## src/rtl/image_window_renderer_pkg.sv

```systemverilog
// Shared types and constants for image_window_renderer.
package renderer_pkg;

  typedef enum logic [1:0] {
    FRAME_WAIT  = 2'd0,
    LINE_WAIT   = 2'd1,
    LINE_ACTIVE = 2'd2
  } state_t;

  localparam int unsigned H_TOTAL = 800;
  localparam int unsigned V_TOTAL = 525;

  localparam logic [23:0] BORDER_COLOR = 24'hFF0000;

  // Number of pixels in one stored image.
  function automatic int unsigned img_size(input int unsigned w, input int unsigned h);
    return w * h;
  endfunction

  // Select width, never narrower than one bit.
  function automatic int unsigned sel_width(input int unsigned n);
    return (n > 1) ? $clog2(n) : 1;
  endfunction

endpackage

```

## src/rtl/image_window_renderer_if.sv

```systemverilog
// Scan-position, image-memory and colour bus between timing, renderer and RAM.
interface image_window_renderer_if #(
  parameter int unsigned ADDR_W = 19,
  parameter int unsigned PIX_W  = 8,
  parameter int unsigned SEL_W  = 1
);
  logic [9:0]        hs;
  logic [9:0]        vs;
  logic [SEL_W-1:0]  img_sel;
  logic [PIX_W-1:0]  pixel_data;
  logic [ADDR_W-1:0] pixel_address;
  logic [7:0]        r;
  logic [7:0]        g;
  logic [7:0]        b;
  logic              frame_start;
  logic [SEL_W-1:0]  active_img;

  // Renderer side.
  modport master (
    input  hs, vs, img_sel, pixel_data,
    output pixel_address, r, g, b, frame_start, active_img
  );

  // Timing generator / memory / display side.
  modport slave (
    output hs, vs, img_sel, pixel_data,
    input  pixel_address, r, g, b, frame_start, active_img
  );
endinterface

```

## src/rtl/image_window_renderer_valid_delay_line.sv

```systemverilog
// Fixed-depth flag shift register aligning window flags with memory read data.
module valid_delay_line #(
  parameter int unsigned DEPTH = 2,
  parameter int unsigned WIDTH = 1
) (
  input  logic             i_clk,
  input  logic             i_rst,
  input  logic [WIDTH-1:0] i_d,
  output logic [WIDTH-1:0] o_q
);

  logic [WIDTH-1:0] r_stage [DEPTH];

  // Shift flags one stage per clock; cleared on reset.
  always_ff @(posedge i_clk) begin
    if (i_rst) begin
      for (int i = 0; i < int'(DEPTH); i++) r_stage[i] <= '0;
    end else begin
      r_stage[0] <= i_d;
      for (int i = 1; i < int'(DEPTH); i++) r_stage[i] <= r_stage[i-1];
    end
  end

  assign o_q = r_stage[DEPTH-1];

endmodule

```

## src/rtl/image_window_renderer.sv

```systemverilog
// Grayscale image window renderer: maps the VGA scan onto one of NUM_IMAGES
// stacked frame buffers, with integer up-scaling and memory-latency alignment.
// Optional macro RENDERER_BORDER_EN draws a 1-pixel red frame around the window.
module image_window_renderer
  import renderer_pkg::*;
#(
  parameter int unsigned IMG_WIDTH   = 400,
  parameter int unsigned IMG_HEIGHT  = 400,
  parameter int unsigned NUM_IMAGES  = 2,
  parameter int unsigned H_START     = 120,
  parameter int unsigned V_START     = 40,
  parameter int unsigned SCALE       = 1,
  parameter int unsigned MEM_LATENCY = 1,
  parameter int unsigned PIX_W       = 8,
  parameter int unsigned ADDR_W      = 19,
  parameter logic [23:0] BG_COLOR    = 24'h000000
) (
  input  logic              clk_25,
  input  logic              rst,
  image_window_renderer_if.master bus
);

  localparam int unsigned SEL_W    = sel_width(NUM_IMAGES);
  localparam int unsigned IMG_SIZE = img_size(IMG_WIDTH, IMG_HEIGHT);
  localparam int unsigned H_END    = H_START + IMG_WIDTH * SCALE;
  localparam int unsigned V_END    = V_START + IMG_HEIGHT * SCALE;
  localparam int unsigned COL_W    = $clog2(IMG_WIDTH + 1);
  localparam int unsigned SUB_W    = (SCALE > 1) ? $clog2(SCALE) : 1;
  localparam int unsigned DLY      = MEM_LATENCY + 1;

  state_t              r_state, w_state_next;
  logic [ADDR_W-1:0]   r_row_base, w_row_base_next;
  logic [COL_W-1:0]    r_col, w_col_next, w_col_cur;
  logic [SUB_W-1:0]    r_xsub, w_xsub_next, w_xsub_cur;
  logic [SUB_W-1:0]    r_ysub, w_ysub_next;
  logic [SEL_W-1:0]    r_active_img, w_active_next;
  logic                r_frame_start;
  logic [ADDR_W-1:0]   r_pixel_address;
  logic [23:0]         r_rgb;

  logic [31:0]         w_hs_x, w_vs_x;
  logic                w_in_win, w_pix_en, w_border, w_frame_latch, w_last_line_done;
  logic [ADDR_W-1:0]   w_base_next, w_addr;
  logic [1:0]          w_dly_q;
  logic [7:0]          w_gray;

  assign w_hs_x = 32'(bus.hs);
  assign w_vs_x = 32'(bus.vs);

  // Window membership with bounds evaluated at 32 bits so they never overflow.
  assign w_in_win = (w_hs_x >= H_START) && (w_hs_x < H_END) &&
                    (w_vs_x >= V_START) && (w_vs_x < V_END);

  assign w_frame_latch    = (bus.hs == 10'd0) && (bus.vs == 10'd0);
  assign w_last_line_done = (w_vs_x == V_END - 1) && (w_hs_x >= H_END);
  assign w_active_next    = (32'(bus.img_sel) < NUM_IMAGES) ? bus.img_sel : r_active_img;
  assign w_base_next      = ADDR_W'(32'(w_active_next) * IMG_SIZE);

  // Until the first frame latch the bases are unknown, so window pixels stay dark.
  assign w_pix_en = w_in_win && (r_state != FRAME_WAIT);

  // Counters describe the pixel currently presented; a fresh line starts at column 0.
  assign w_col_cur  = (r_state == LINE_ACTIVE) ? r_col  : '0;
  assign w_xsub_cur = (r_state == LINE_ACTIVE) ? r_xsub : '0;
  assign w_addr     = r_row_base + ADDR_W'(w_col_cur);

`ifdef RENDERER_BORDER_EN
  // One-pixel frame just outside the window, corners included.
  assign w_border =
    (((w_hs_x + 32'd1 == H_START) || (w_hs_x == H_END)) &&
     (w_vs_x + 32'd1 >= V_START) && (w_vs_x <= V_END)) ||
    (((w_vs_x + 32'd1 == V_START) || (w_vs_x == V_END)) &&
     (w_hs_x + 32'd1 >= H_START) && (w_hs_x <= H_END));
`else
  assign w_border = 1'b0;
`endif

  // Next-state and counter update for the scan walker.
  always_comb begin
    w_state_next    = r_state;
    w_row_base_next = r_row_base;
    w_col_next      = r_col;
    w_xsub_next     = r_xsub;
    w_ysub_next     = r_ysub;
    if (w_frame_latch) begin
      w_state_next    = LINE_WAIT;
      w_row_base_next = w_base_next;
      w_col_next      = '0;
      w_xsub_next     = '0;
      w_ysub_next     = '0;
    end else begin
      case (r_state)
        LINE_WAIT, LINE_ACTIVE: begin
          if (w_in_win) begin
            w_state_next = LINE_ACTIVE;
            if (32'(w_xsub_cur) == SCALE - 1) begin
              w_xsub_next = '0;
              w_col_next  = w_col_cur + COL_W'(1);
            end else begin
              w_xsub_next = w_xsub_cur + SUB_W'(1);
              w_col_next  = w_col_cur;
            end
          end else if (r_state == LINE_ACTIVE) begin
            w_state_next = LINE_WAIT;
            if (32'(r_ysub) == SCALE - 1) begin
              w_ysub_next     = '0;
              w_row_base_next = r_row_base + ADDR_W'(IMG_WIDTH);
            end else begin
              w_ysub_next = r_ysub + SUB_W'(1);
            end
          end else if (w_last_line_done) begin
            w_state_next = FRAME_WAIT;
          end
        end
        default: w_state_next = r_state;
      endcase
    end
  end

  valid_delay_line #(
    .DEPTH (DLY),
    .WIDTH (2)
  ) u_flag_dly (
    .i_clk (clk_25),
    .i_rst (rst),
    .i_d   ({w_pix_en, w_border}),
    .o_q   (w_dly_q)
  );

  assign w_gray = bus.pixel_data[PIX_W-1 -: 8];

  // State, counters, frame latch, address and colour registers.
  always_ff @(posedge clk_25) begin
    if (rst) begin
      r_state         <= FRAME_WAIT;
      r_row_base      <= '0;
      r_col           <= '0;
      r_xsub          <= '0;
      r_ysub          <= '0;
      r_active_img    <= '0;
      r_frame_start   <= 1'b0;
      r_pixel_address <= '0;
      r_rgb           <= BG_COLOR;
    end else begin
      r_state         <= w_state_next;
      r_row_base      <= w_row_base_next;
      r_col           <= w_col_next;
      r_xsub          <= w_xsub_next;
      r_ysub          <= w_ysub_next;
      r_frame_start   <= w_frame_latch;
      if (w_frame_latch) r_active_img <= w_active_next;
      r_pixel_address <= w_pix_en ? w_addr : '0;
      if (w_dly_q[1])      r_rgb <= {w_gray, w_gray, w_gray};
      else if (w_dly_q[0]) r_rgb <= BORDER_COLOR;
      else                 r_rgb <= BG_COLOR;
    end
  end

  assign bus.pixel_address = r_pixel_address;
  assign bus.r             = r_rgb[23:16];
  assign bus.g             = r_rgb[15:8];
  assign bus.b             = r_rgb[7:0];
  assign bus.frame_start   = r_frame_start;
  assign bus.active_img    = r_active_img;

endmodule

```

## src/flat_wrapper.sv

```systemverilog
// flat-port wrapper written by rule: the top's interface ports become plain ports
module image_window_renderer_flat import renderer_pkg::*;
#(
  parameter int unsigned IMG_WIDTH   = 400,
  parameter int unsigned IMG_HEIGHT  = 400,
  parameter int unsigned NUM_IMAGES  = 2,
  parameter int unsigned H_START     = 120,
  parameter int unsigned V_START     = 40,
  parameter int unsigned SCALE       = 1,
  parameter int unsigned MEM_LATENCY = 1,
  parameter int unsigned PIX_W       = 8,
  parameter int unsigned ADDR_W      = 19,
  parameter logic [23:0] BG_COLOR    = 24'h000000
)
  (clk_25, rst, bus_hs, bus_vs, bus_img_sel, bus_pixel_data, bus_pixel_address, bus_r, bus_g, bus_b, bus_frame_start, bus_active_img);
  image_window_renderer_if #(.ADDR_W(ADDR_W), .PIX_W(PIX_W), .SEL_W(1)) bus_i ();
  input  logic clk_25;
  input  logic rst;
  input wire logic [$bits(bus_i.hs)-1:0] bus_hs;
  input wire logic [$bits(bus_i.vs)-1:0] bus_vs;
  input wire logic [$bits(bus_i.img_sel)-1:0] bus_img_sel;
  input wire logic [$bits(bus_i.pixel_data)-1:0] bus_pixel_data;
  output wire logic [$bits(bus_i.pixel_address)-1:0] bus_pixel_address;
  output wire logic [$bits(bus_i.r)-1:0] bus_r;
  output wire logic [$bits(bus_i.g)-1:0] bus_g;
  output wire logic [$bits(bus_i.b)-1:0] bus_b;
  output wire logic [$bits(bus_i.frame_start)-1:0] bus_frame_start;
  output wire logic [$bits(bus_i.active_img)-1:0] bus_active_img;
  assign bus_i.hs = bus_hs;
  assign bus_i.vs = bus_vs;
  assign bus_i.img_sel = bus_img_sel;
  assign bus_i.pixel_data = bus_pixel_data;
  assign bus_pixel_address = bus_i.pixel_address;
  assign bus_r = bus_i.r;
  assign bus_g = bus_i.g;
  assign bus_b = bus_i.b;
  assign bus_frame_start = bus_i.frame_start;
  assign bus_active_img = bus_i.active_img;
  image_window_renderer #(.IMG_WIDTH(IMG_WIDTH), .IMG_HEIGHT(IMG_HEIGHT), .NUM_IMAGES(NUM_IMAGES), .H_START(H_START), .V_START(V_START), .SCALE(SCALE), .MEM_LATENCY(MEM_LATENCY), .PIX_W(PIX_W), .ADDR_W(ADDR_W), .BG_COLOR(BG_COLOR)) u_core (.clk_25(clk_25), .rst(rst), .bus(bus_i));
endmodule
```

## config.mk

```make
export PLATFORM = asap7
export DESIGN_NAME = image_window_renderer_flat
export DESIGN_NICKNAME = d
export VERILOG_FILES = /design/src/rtl/image_window_renderer_pkg.sv /design/src/rtl/image_window_renderer_if.sv /design/src/rtl/image_window_renderer_valid_delay_line.sv /design/src/rtl/image_window_renderer.sv /design/src/flat_wrapper.sv
export SDC_FILE = /design/constraint.sdc
export NUM_CORES = 1
export LEC_CHECK = 0
export BUFFER_PORTS_ARGS = -buffer_cell BUFx2_ASAP7_75t_R
export CAP_MARGIN = 20
export CORE_ASPECT_RATIO = 0.75
export CORE_MARGIN = 1.5
export CORE_UTILIZATION = 50
export CORNER = BC
export CTS_CLUSTER_SIZE = 25
export DETAILED_ROUTE_END_ITERATION = 8
export PLACE_DENSITY_LB_ADDON = 0.25
export REMOVE_ABC_BUFFERS = 1
export SLEW_MARGIN = 0
export SYNTH_ARGS = -nofsm -noshare
export SYNTH_HDL_FRONTEND = slang
export SYNTH_HIERARCHICAL = 1
export SYNTH_MINIMUM_KEEP_SIZE = 0
export SYNTH_SLANG_ARGS = --single-unit
```

## constraint.sdc

```tcl
# times in ps, capacitances in fF
create_clock -name clk_25 -period 290 [get_ports clk_25]
set_clock_uncertainty 15 [all_clocks]
set_input_delay 58 -clock clk_25 [delete_from_list [all_inputs] [get_ports clk_25]]
set_output_delay 58 -clock clk_25 [all_outputs]
set_load 0.5 [all_outputs]
```

* Yosys cells after proc, flatten, opt, wreduce, memory -nomap -nowiden *
Memories as Yosys holds them, arrays and structs flattened.
Index checks and enable logic that the tools add are counted.

word-level totals
  register bits = 77
  RAM bits = 4
  input bits = 31
  output and inout bits = 45
  logic and storage cells = 77
  memories kept = 1

memory list
  memory                     words  bits a word  rd ports  clocked after memory_dff  write ports  line                                          text
  u_core.u_flag_dly.r_stage  2      2            2         0                         2            image_window_renderer_valid_delay_line.sv:12  logic [WIDTH-1:0] r_stage [DEPTH];

cells by class
  add/subtract/negate cells = 5
  multiply operators = 1
  magnitude comparators = 5
  equality and inequality tests = 5
  muxes and demuxes = 22
  bitwise logic cells = 5
  reductions and logical operators = 22

operators by type and width
  kind                                                                                  count
  19-bit 2-to-1 mux                                                                     5
  24-bit 2-to-1 mux                                                                     2
  10-bit logical NOT                                                                    2
  19-bit by 9-bit adder with 19-bit output                                              1
  19-bit by 9-bit adder with 19-bit output, second input constant                       1
  9-bit 2-to-1 mux                                                                      2
  1-bit by 10-bit multiplier with 11-bit output, second input constant                  1
  10-bit by 9-bit equality test with 1-bit output, second input constant                1
  10-bit greater-or-equal comparator, second input constant                             1
  10-bit by 6-bit greater-or-equal comparator with 1-bit output, second input constant  1
  10-bit by 7-bit greater-or-equal comparator with 1-bit output, second input constant  1
  10-bit less-than comparator, second input constant                                    1
  10-bit by 9-bit less-than comparator with 1-bit output, second input constant         1
  2-bit 2-to-1 mux                                                                      5
  9-bit by 1-bit adder with 9-bit output, second input constant                         1
  1-bit 2-to-1 mux                                                                      8
  4-bit AND reduction                                                                   2
  1-bit logical AND                                                                     6
  2-bit AND reduction                                                                   3
  2-bit nonzero test                                                                    3
  2-bit OR reduction                                                                    3
  2-bit inequality test, second input constant                                          2
  4-bit nonzero test                                                                    1
  1-bit inverter                                                                        3
  6 further kinds                                                                       8

* Logic depth before layout (Yosys ltp) *
Gate-level depths: netlist of run 1.

  depth in word-level cells = 7
  gate-level depth with buffers = 8
  mapped depth without buffers = 6

* Cells and area by module *
Netlist of run 1, hierarchy kept.

modules (own cells, without submodules)
  module                 instances  cells each  area an instance (µm²)  seq. area each (µm²)
  image_window_renderer  1          397         49.076                  18.371
  valid_delay_line       1          13          1.925                   1.166

* Worst setup path before layout of run 1 *
OpenSTA, ideal clock, no wires.

  path type = input -> register
  start = in bus_hs[3]
  end = reg u_core.r_col[4]
  setup time = 15.3 ps
  arrival = 234.2 ps
  data required time = 259.7 ps
  setup slack = 25.5 ps
  stages on the path = 7
  path buffers = 1
  cell sequence = OR5x2 -> OA21x2 -> OR5x1 -> BUFx3 -> OR4x1 -> NAND2x1 -> AND3x1

on the way
  cells in the longest elaborated chain, start to end = 5
  elaborated cells between the ends (all ways) = 9
  classes of those cells = order compare: 2; reduce/logical: 7

RTL lines
  item                                                                                                                 line                          text
  start, declared                                                                                                      flat_wrapper.sv:19            input wire logic [$bits(bus_i.hs)-1:0] bus_hs;
  10-bit by 7-bit greater-or-equal comparator with 1-bit output / 10-bit less-than comparator (equally long branches)  image_window_renderer.sv:51   assign w_in_win = (w_hs_x >= H_START) && (w_hs_x < H_END) &&
  1-bit logical AND (2 in series)                                                                                      image_window_renderer.sv:51
  1-bit logical AND                                                                                                    image_window_renderer.sv:52   (w_vs_x >= V_START) && (w_vs_x < V_END);
  2-bit AND reduction (no line)                                                                                        --
  end signal, assigned                                                                                                 image_window_renderer.sv:147  r_col <= w_col_next;
  end, declared                                                                                                        image_window_renderer.sv:33   logic [COL_W-1:0] r_col, w_col_next, w_col_cur;

Several ways; a longest one is shown, not always the timed one.
A chain may end at the register's enable or synchronous reset.

* Worst setup path in the final report of run 1 *
  start = reg u_core.r_state[0]
  end = reg u_core.r_pixel_address[10], in the netlist u_core/bus.pixel_address[10]

on the way
  cells in the longest elaborated chain, start to end = 4
  elaborated cells between the ends (all ways) = 7
  classes of those cells = add/sub: 1; eq/ne: 1; mux: 1; bitwise: 1; reduce/logical: 3

RTL lines
  item                                                                                              line                          text
  start, declared                                                                                   image_window_renderer.sv:31   state_t r_state, w_state_next;
  start signal, assigned                                                                            image_window_renderer.sv:145  r_state <= w_state_next;
  parallel branches: the longest is 4 deep, another holds 19-bit by 9-bit adder with 19-bit output  --
  end signal, assigned                                                                              image_window_renderer.sv:152  r_pixel_address <= w_pix_en ? w_addr : '0;
  end, declared                                                                                     image_window_renderer.sv:38   logic [ADDR_W-1:0] r_pixel_address;

Several ways; the timed one is not identified.

==> run metrics, run 1 <==
status completed; dominant cells by area after synthesis DFFHQNx1 (38%), INVx1 (5.0%), AND3x1 (4.6%); Synth Register Bits 67; gpl congestion roughly 0.58; headroom to the max-slew limit 72.7%; grt ovf 0; endpoint class of the critical path register; Synth Instances about 400; Worst Hold Depth 2; Synth top area share between 30% and 40%; class of the most critical hold timing path in2reg; setup ws final about 40 ps; crit path DAT 274 ps; Pwr Total around 750 uW; leading cell type in the layout, fill and taps excluded BUFx2; port bufs 75; fillers a little under 500; syn avg cell area 0.124 um2; Tmin final between 200 and 250 ps; first-pass GRT wire length approximately 1500 um; Post-Route Setup TNS 0 ps; core area ~97 um2; share of cells above drive strength 1 a little over two fifths; total die area between 150 and 200 um2; FMAX about 4000 MHz; WP data required about 310 ps; largest net degree at the start of global routing 19; Final ANT Viol Nets 0; predominant post-synthesis flop cell DFFHQNx1; number of global-route vias before repair 3372; Via Count about 3600; CTS tree built; post-CTS sizing 0; Power Density 12600 mW/mm2; Routed WL ~950 um; sequential area share after synthesis a little under two fifths; # DRC 0; total of max-cap violations 0; worst-margin pin slew 87.2 ps; Die Wd about 15 um; cts bufs inserted 9; clk slew on worst S/H paths ~18 ps; dpl ws around 13 ps; drt wl/cell approximately 1.7 um; leading area contributor after synthesis DFFHQNx1; Root Driver BUFx4; most frequent cells in the layout BUFx2 (76), DFFHQNx1 (67), INVx1 (58); WHS ~6.2 ps; Clock Latency Late Sink ~47 ps; Final Core Density roughly 61%; Tcrit/Tclk final a little under nine tenths; Distinct cells, synth between 40 and 50; Mapped Area approximately 51 um2; type of origin of the critical path register; setup violators final 0; CTS max path bufs 2; final hold vios 0; max-slew violation count 0; HPWL Detailed around 740 um; DIE HEIGHT about 12 um; ANT cells 0; Vias/cell around 6.6; CTS sink cnt 67; effective utilization at floorplan ~52%; Nets roughly 510; depth of the CTS H-tree 3; area grow syn2layout 16.8%; Rows 31; asr flop ratio synth 0%; hold-fix buffers at CTS 0; Initial DRC Count 45; I/O pin cnt 76; # Post-CTS Setup Buffers 0; gr usage total 6.91%; P_leak a little under 40 nW; worst-path maximum fanout 13; maximum vdd drop approximately 3.7 mV; WS Path Type reg2reg; R2R depth 5; number of synthesis warnings 34; unrepaired setup endpoints after global routing false; Detailed Routing Iterations Pass 1 3
-- sequential cells by signal, indices dropped and copies added (netlist names) --
name                       cells
u_core/r_rgb                  16
u_core/r_col                   9
u_core/bus.frame_start         1
u_core/bus.active_img          1
u_core/r_row_base             15
u_core/u_flag_dly/r_stage      4
u_core/bus.pixel_address      19
u_core/r_state                 2
-- metrics by stage --
step / area (um2) / instances
after floorplan: 48.3 / 377
after global placement: 56.9 / 529
after detailed placement: 56.9 / 529
after CTS: 59.5 / 545
after global routing: 59.5 / 545
final: 59.5 / 545
-- path summary, 6_finish.rpt --
kind | start | end | slack, ps
worst min-delay path | bus_pixel_data[5] | u_core/r_rgb[13] | 6
worst max register to register | u_core/r_state[0] | u_core/bus.pixel_address[10] | 41
worst min register to register | u_core/u_flag_dly/r_stage[0][1] | u_core/u_flag_dly/r_stage[0][3] | 16
worst max-delay path | u_core/r_state[0] | u_core/bus.pixel_address[10] | 41
-- cell type report --
| cell class | count | area, um2 | area share [%] |
|---|---|---|---|
| sequential | 67 | 19.5 | 32.8 |
| clock inverter | 2 | 0.190 | 0.318 |
| tie | 1 | 0.0437 | 0.0735 |
| timing repair buffer | 90 | 6.78 | 11.4 |
| multi-input combinational | 250 | 26.2 | 44.0 |
| clock buffer | 14 | 2.42 | 4.06 |
| tap | 62 | 1.81 | 3.04 |
| inverter | 59 | 2.60 | 4.36 |
-- Yosys cell counts (7+ instances only) --
library cell  instances
BUFx2                28
INVx1                58
AND2x2               22
NOR2x1               21
OAI21x1              13
DFFHQNx1             67
NAND2x1              13
OR3x1                24
AND4x1                9
AO21x1               14
OR4x1                10
OA21x2               15
XNOR2x2              10
OR2x2                17
AND3x1               27
OA211x2               9
AOI21x1               7
-- power by group --
group | switching (mW) | total, mW | internal, mW | leakage (nW)
logic | 0.0172 | 0.0341 | 0.0168 | 26.0
clock network | 0.137 | 0.366 | 0.229 | 2.33
registers | 0.000484 | 0.349 | 0.348 | 11.0
total | 0.155 | 0.749 | 0.594 | 39.3
-- metal layers --
layer  part of all wire [%]  global-route usage [%]  wire, um  vias up
M4                      9.0                    2.90        86       45
M6                        0                       0         0        0
M5                      3.9                    2.23        37        0
M1                        -                       -         -     1491
M3                       45                    12.9       432      202
M2                       41                    15.7       395     1845
M7                        0                       0         0        -
-- worst max-delay path, cell delays in order, from the launching register on --
cell and delay (ps):
DFFHQNx1 65, NAND2x1 51, AO21x1 27, OAI22x1 35
NAND2x1 24, AND3x1 20
-- cells by family (layout without fill, tap and decap cells) --
logic type | count (synthesis) | after routing | synth area share, %
buffers and inverters | 92 | 165 | 10.3
AO/OA/AOI/OAI | 75 | 75 | 17.3
other | 1 | 1 | 0.0858
AND/OR/NAND/NOR | 157 | 157 | 28.4
XOR/XNOR | 16 | 16 | 5.03
flip-flops | 67 | 67 | 38.3
adder cells (fa/ha/maj) | 2 | 2 | 0.515
Note: power is estimated with default switching activity, not from simulation.
==> run 2, diff against run 1 <==
==> constraint.sdc (replaced) <==
# times in ps, capacitances in fF
create_clock -name clk_25 -period 220 [get_ports clk_25]
set_clock_uncertainty 15 [all_clocks]
set_input_delay 44 -clock clk_25 [delete_from_list [all_inputs] [get_ports clk_25]]
set_output_delay 44 -clock clk_25 [all_outputs]
set_load 0.5 [all_outputs]
==> run 2 against run 1 <==
Compared with the run above: cell count increased by 11%; largest power group is now sequential cells; maximum frequency increased by 16%; utilization rose by 5.3 points; largest cell class unchanged.
==> run metrics, run 2 (synthesized netlist as in run 1, its figures left out) <==
sw frac 23.2% (+2.5 points); WP data required 251 ps (-64 ps); Rows 31 (unchanged); class of the most critical hold timing path in2reg; Die Wd 14.7 um (unchanged); crit path DAT 247 ps (-27 ps); R2R depth 6 (+1); maximum vdd drop 3.67 mV (-1.8%); hold wc startpoint bus_pixel_data[5]; DIE HEIGHT 11.7 um (unchanged); r2r startpoint u_core/r_state[0]; clock power share 45.2% (-3.6 points); CTS tree built; # DRC 0 (unchanged); I/O pin cnt 76 (unchanged); P_leak 46.5 nW (+18%); headroom to the max-slew limit 85.1% (+12 points); fillers 506 (+3.1%); drt wl/cell 1.67 um (-4.2%); unrepaired setup endpoints after global routing false; Final ANT Viol Nets 0 (unchanged); WHS 3.62 ps (-2.61 ps); gpl congestion 0.532 (-8.1%); status completed; setup violators final 0 (unchanged); largest net degree at the start of global routing 14 (-5); first-pass GRT wire length 1620 um (+5.2%); ANT cells 0 (unchanged); Placed Instances 578 (+9.3%); CP startpoint u_core/r_state[0]; FMAX 4640 MHz (+16%); port bufs 75 (unchanged); sw power 220 uW (+42%); core area 97.2 um2 (unchanged); P_int 726 uW (+22%); Vias/cell 6.39 (-2.8%); Combinational Power Share 6.2% (+1.7 points); number of global-route vias before repair 3715 (+10%); total die area 172 um2 (unchanged); type of origin of the critical path register; final hold vios 0 (unchanged); grt ovf 0 (unchanged); # Post-CTS Setup Buffers 0 (unchanged); Detailed Routing Iterations Pass 1 2 (-1); cts bufs inserted 9 (unchanged); Initial DRC Count 45 (unchanged); Via Count 3853 (+7.5%); CTS sink cnt 67 (unchanged); max reg flops 19 (unchanged); worst-margin pin slew 47.6 ps (-39.6 ps); HPWL Detailed 810 um (+9.1%); Power Density 14600 mW/mm2 (+16%); Root Driver BUFx4; CTS max path bufs 2 (unchanged); share of cells above drive strength 1 49.5% (+7.1 points); depth of the CTS H-tree 3 (unchanged); clk slew on worst S/H paths 19 ps (about the same); Clock Latency Late Sink 47 ps (about the same); Tmin final 216 ps (-33.6 ps); area grow syn2layout 26.9%; most frequent cells in the layout BUFx2 (84), DFFHQNx1 (64), INVx1 (57); total of max-cap violations 0 (unchanged); effective utilization at floorplan 52.5% (unchanged); Reg power frac 48.6% (+2.0 points); Cell Count, Final, Fillers Out 603 (+11%); WS Path Type reg2reg; worst-path maximum fanout 7 (-6); leading cell type in the layout, fill and taps excluded BUFx2; Nets 567 (+11%); Routed WL 1010 um (+6.0%); endpoint class of the critical path register; Tcrit/Tclk final 98.1% (+12 points); gr usage total 7.24% (+0.34 points); max-slew violation count 0 (unchanged); Worst Hold Depth 3 (+1)
run 2: cell count changes in the layout (fill, tap and decap cells not counted), sizes merged:
| cell | before | now |
|---|---|---|
| INV | 61 | 63 |
| BUF | 104 | 160 |
run 2: timing repair:
action / in CTS / in global routing
gates resized for setup: 0 / 5
hold endpoints to repair: 12 / 0
hold buffers: 9 / 0
endpoints found under the setup margin: 0 / 10
run 2: worst max-delay path: stages, from the launching register on:
cell and delay, ps:
DFFHQNx2 51, BUFx3 21, NAND2x1 16, OR4x1 32, OR3x1 33, OA211x2 28, AO21x2 18
run 2: metal layers:
| layer | vias up | global-route usage, % | wire, um |
|---|---|---|---|
| M1 | 1607 | - | - |
| M2 | 2009 | 15.1 | 399 |
| M3 | 187 | 14.9 | 488 |
| M4 | 50 | 2.67 | 83 |
| M5 | 0 | 2.59 | 36 |
| M6 | 0 | 0 | 0 |
| M7 | - | 0 | 0 |
run 2: metrics by stage:
| step | power, mW | TNS [ps] | setup WS (ps) | util, % | cell area, um2 |
|---|---|---|---|---|---|
| 4_1_cts | 0.949 | 0 | 1.91 | 66.5 | 64.7 |
| 2_1_floorplan | 0.498 | -1048 | -50.6 | - | 48.3 |
| 3_3_place_gp | 0.531 | -1244 | -35.8 | 63.5 | 61.7 |
| 5_1_grt | 0.964 | 0 | 2.30 | 66.6 | 64.7 |
| 3_5_place_dp | 0.532 | -1312 | -38.2 | 63.5 | 61.7 |
| 6_report | 0.946 | 0 | 4.28 | 66.6 | 64.7 |
run 2: power by group through the flow:
| stage | Clock [mW] | Sequential [mW] | Combinational [mW] |
|---|---|---|---|
| floorplan | 0 | 0.477 | 0.0211 |
| global placement | 0 | 0.477 | 0.0544 |
| detailed placement | 0 | 0.477 | 0.0549 |
| CTS | 0.431 | 0.460 | 0.0585 |
| global route | 0.444 | 0.459 | 0.0609 |
| finish | 0.428 | 0.459 | 0.0585 |
run 2: area by class of cell:
cell class	instances	area [um2]	area share, %
clock buffer	12	1.82	2.82
clock inverter	4	0.437	0.676
inverter	59	2.61	4.03
multi-input combinational	250	26.2	40.5
sequential	67	19.6	30.2
tap	62	1.81	2.79
tie	1	0.0437	0.0676
timing repair buffer	148	12.2	18.9
run 2: worst paths after layout:
kind | end | slack, ps
setup reg to reg | u_core/r_col[7] | 4
hold / removal | u_core/r_rgb[13] | 4
setup / recovery | u_core/r_col[7] | 4
hold reg to reg | u_core/u_flag_dly/r_stage[0][2] | 16
==> run 3, diff against run 2 <==
--- a/config.mk
+++ b/config.mk
@@ -9,10 +9,11 @@
 export CAP_MARGIN = 20
 export CORE_ASPECT_RATIO = 0.75
 export CORE_MARGIN = 1.5
-export CORE_UTILIZATION = 50
+export CORE_UTILIZATION = 51
 export CORNER = BC
 export CTS_CLUSTER_SIZE = 25
 export DETAILED_ROUTE_END_ITERATION = 8
+export GPL_TIMING_DRIVEN = 0
 export PLACE_DENSITY_LB_ADDON = 0.25
 export REMOVE_ABC_BUFFERS = 1
 export SLEW_MARGIN = 0
==> run 3 against run 2 <==
Compared with the run above: clock-buffer cell count unchanged; register-to-register slack is essentially flat; power increased by 1.5%; utilization down 2.1 points; hold slack gained 0.39 ps; critical endpoint is now u_core/r_col[8].
==> run metrics, run 3 (synthesized netlist as in run 1, its figures left out) <==
Placed Instances 514 (-11%); WHS 4.01 ps (+0.394 ps); final hold vios 0 (unchanged); headroom to the max-slew limit 72.2% (-13 points); first-pass GRT wire length 1590 um (-1.5%); Routed WL 980 um (-2.9%); Reg power frac 47.9% (-0.7 points); worst-margin pin slew 88.9 ps (+41.3 ps); max reg flops 19 (unchanged); port bufs 75 (unchanged); leading cell type in the layout, fill and taps excluded BUFx2; most frequent cells in the layout BUFx2 (84), INVx1 (57), DFFHQNx1 (57); class of the most critical hold timing path in2reg; total of max-cap violations 0 (unchanged); DIE HEIGHT 11.7 um (-0.73%); effective utilization at floorplan 53.0% (+0.49 points); Clock Latency Late Sink 47 ps (about the same); max-slew violation count 0 (unchanged); Detailed Routing Iterations Pass 1 4 (+2); crit path DAT 246 ps (about the same); sw power 213 uW (-2.8%); Rows 31 (unchanged); sw frac 22.2% (-0.98 points); Die Wd 14.5 um (-0.78%); Root Driver BUFx4; ANT cells 0 (unchanged); number of cells on the critical path 7 (+1); Combinational Power Share 5.0% (-1.2 points); gpl congestion 0.510 (-4.2%); crit path capture u_core/r_col[8]; DRT M2 WL 379 um (-5.0%); P_int 747 uW (+2.8%); Initial DRC Count 58 (+29%); cells along the critical path BUFx2 > OR4x1 > OR4x1 > OA21x2 > OA21x2 > OA211x2 > AO21x2; worst-path maximum fanout 19 (+12); total die area 170 um2 (-1.5%); core area 96.3 um2 (-0.93%); clk slew on worst S/H paths 19 ps (about the same); Via Count 3761 (-2.4%); routed wl M3 466 um (-4.5%); Pwr Total 960 uW (+1.5%); # DRC 0 (unchanged); DR WL M4 105 um (+27%); Power Density 15500 mW/mm2 (+5.8%); Tmin final 217 ps (+1.15 ps); Worst R2R End u_core/bus.pixel_address[11]; Nets 534 (-5.8%); WS Path Type in2reg; Worst R2R Setup Slack 4 ps (about the same); CP startpoint bus_vs[8]; clock power share 47.1% (+1.9 points); status completed; CP delay by family, top compound AO/OA/AOI/OAI gates; drt wl/cell 1.72 um (+2.7%); endpoint class of the critical path register; largest net degree at the start of global routing 20 (+6); cts bufs inserted 9 (unchanged); R2R depth 7 (+1); type of origin of the critical path input pin; maximum vdd drop 4.95 mV (+35%); Final ANT Viol Nets 0 (unchanged); area grow syn2layout 21.8%; Buf/Inv on CP 1 (unchanged); Critical-path top delay cell OA21x2; WP data required 249 ps (-2 ps); share of cells above drive strength 1 49.4% (-0.13 points); CTS sink cnt 67 (unchanged); CTS tree built; depth of the CTS H-tree 3 (unchanged); number of global-route vias before repair 3544 (-4.6%); r2r startpoint u_core/r_row_base[7]; setup violators final 0 (unchanged); Vias/cell 6.60 (+3.3%); gr usage total 7.12% (-0.12 points); P_leak 43.5 nW (-6.4%); CTS max path bufs 2 (unchanged); Tcrit/Tclk final 98.6% (+0.52 points); slowest stage delay, CP 41 ps (-9 ps); Cell Count, Final, Fillers Out 570 (-5.5%); grt ovf 0 (unchanged); HPWL Detailed 716 um (-12%); FMAX 4610 MHz (-0.53%); I/O pin cnt 76 (unchanged)
-- run 3: worst min path at each step --
stage,startpoint,end,cells past startpoint
2_1_floorplan,u_core/u_flag_dly/r_stage[0][0],u_core/u_flag_dly/r_stage[0][2],1
3_3_place_gp,u_core/u_flag_dly/r_stage[0][1],u_core/u_flag_dly/r_stage[0][3],1
3_5_place_dp,u_core/u_flag_dly/r_stage[0][1],u_core/u_flag_dly/r_stage[0][3],1
4_1_cts,bus_pixel_data[7],u_core/r_rgb[15],3
5_1_grt,bus_pixel_data[3],u_core/r_rgb[11],3
6_report,bus_pixel_data[7],u_core/r_rgb[15],3
-- run 3: per-layer routing --
metal  part of all wire (%)  track usage (%)  up-vias
M1                        -                -     1543
M2                       39             15.6     1942
M3                       48             13.9      228
M4                       11             3.36       48
M5                      3.0             1.93        0
M6                        0                0        0
M7                        0                0        -
-- run 3: power by group through the flow --
stage | clock network [mW] | registers (mW) | logic [mW]
final | 0.452 | 0.460 | 0.0484
after global routing | 0.470 | 0.459 | 0.0505
after CTS | 0.456 | 0.460 | 0.0481
after detailed placement | 0 | 0.477 | 0.0424
after global placement | 0 | 0.477 | 0.0420
after floorplan | 0 | 0.477 | 0.0211
-- run 3: final cells by class --
class | instances | area, um2
Clock buffer | 12 | 2.03
Sequential cell | 67 | 19.7
Multi-Input combinational cell | 251 | 26.7
Fill cell | 480 | 34.1
Tie cell | 1 | 0.0437
Inverter | 59 | 2.62
Timing Repair Buffer | 114 | 8.86
Clock inverter | 4 | 0.408
Tap cell | 62 | 1.81
-- run 3: metrics by stage --
stage	worst slack, ps	instance area, um2	utilization (%)	setup TNS, ps
floorplan	-50.6	48.3	-	-1048
global placement	-74.5	55.6	57.8	-2169
detailed placement	-77.4	55.6	57.8	-2268
CTS	0.956	61.0	63.4	0
global route	-0.0422	62.1	64.5	-0.0422
finish	3.14	62.1	64.5	0
-- run 3: worst register-to-register path: cells and delay by family (launching register included) --
family                 cells  stage delay [ps]
AO/OA/AOI/OAI              3               42
XOR/XNOR                   1               28
buffers and inverters      1               19
flip-flops                 1               50
AND/OR/NAND/NOR            2               55
-- run 3: repair_timing --
| item | 4_1_cts | 5_1_grt |
|---|---|---|
| setup endpoints to repair | 39 | 12 |
| cloned | 1 | 0 |
| setup buffers | 20 | 10 |
| hold buffers | 9 | 0 |
| gates resized for setup | 19 | 4 |
| pin swaps | 6 | 3 |
| hold endpoints to repair | 10 | 0 |
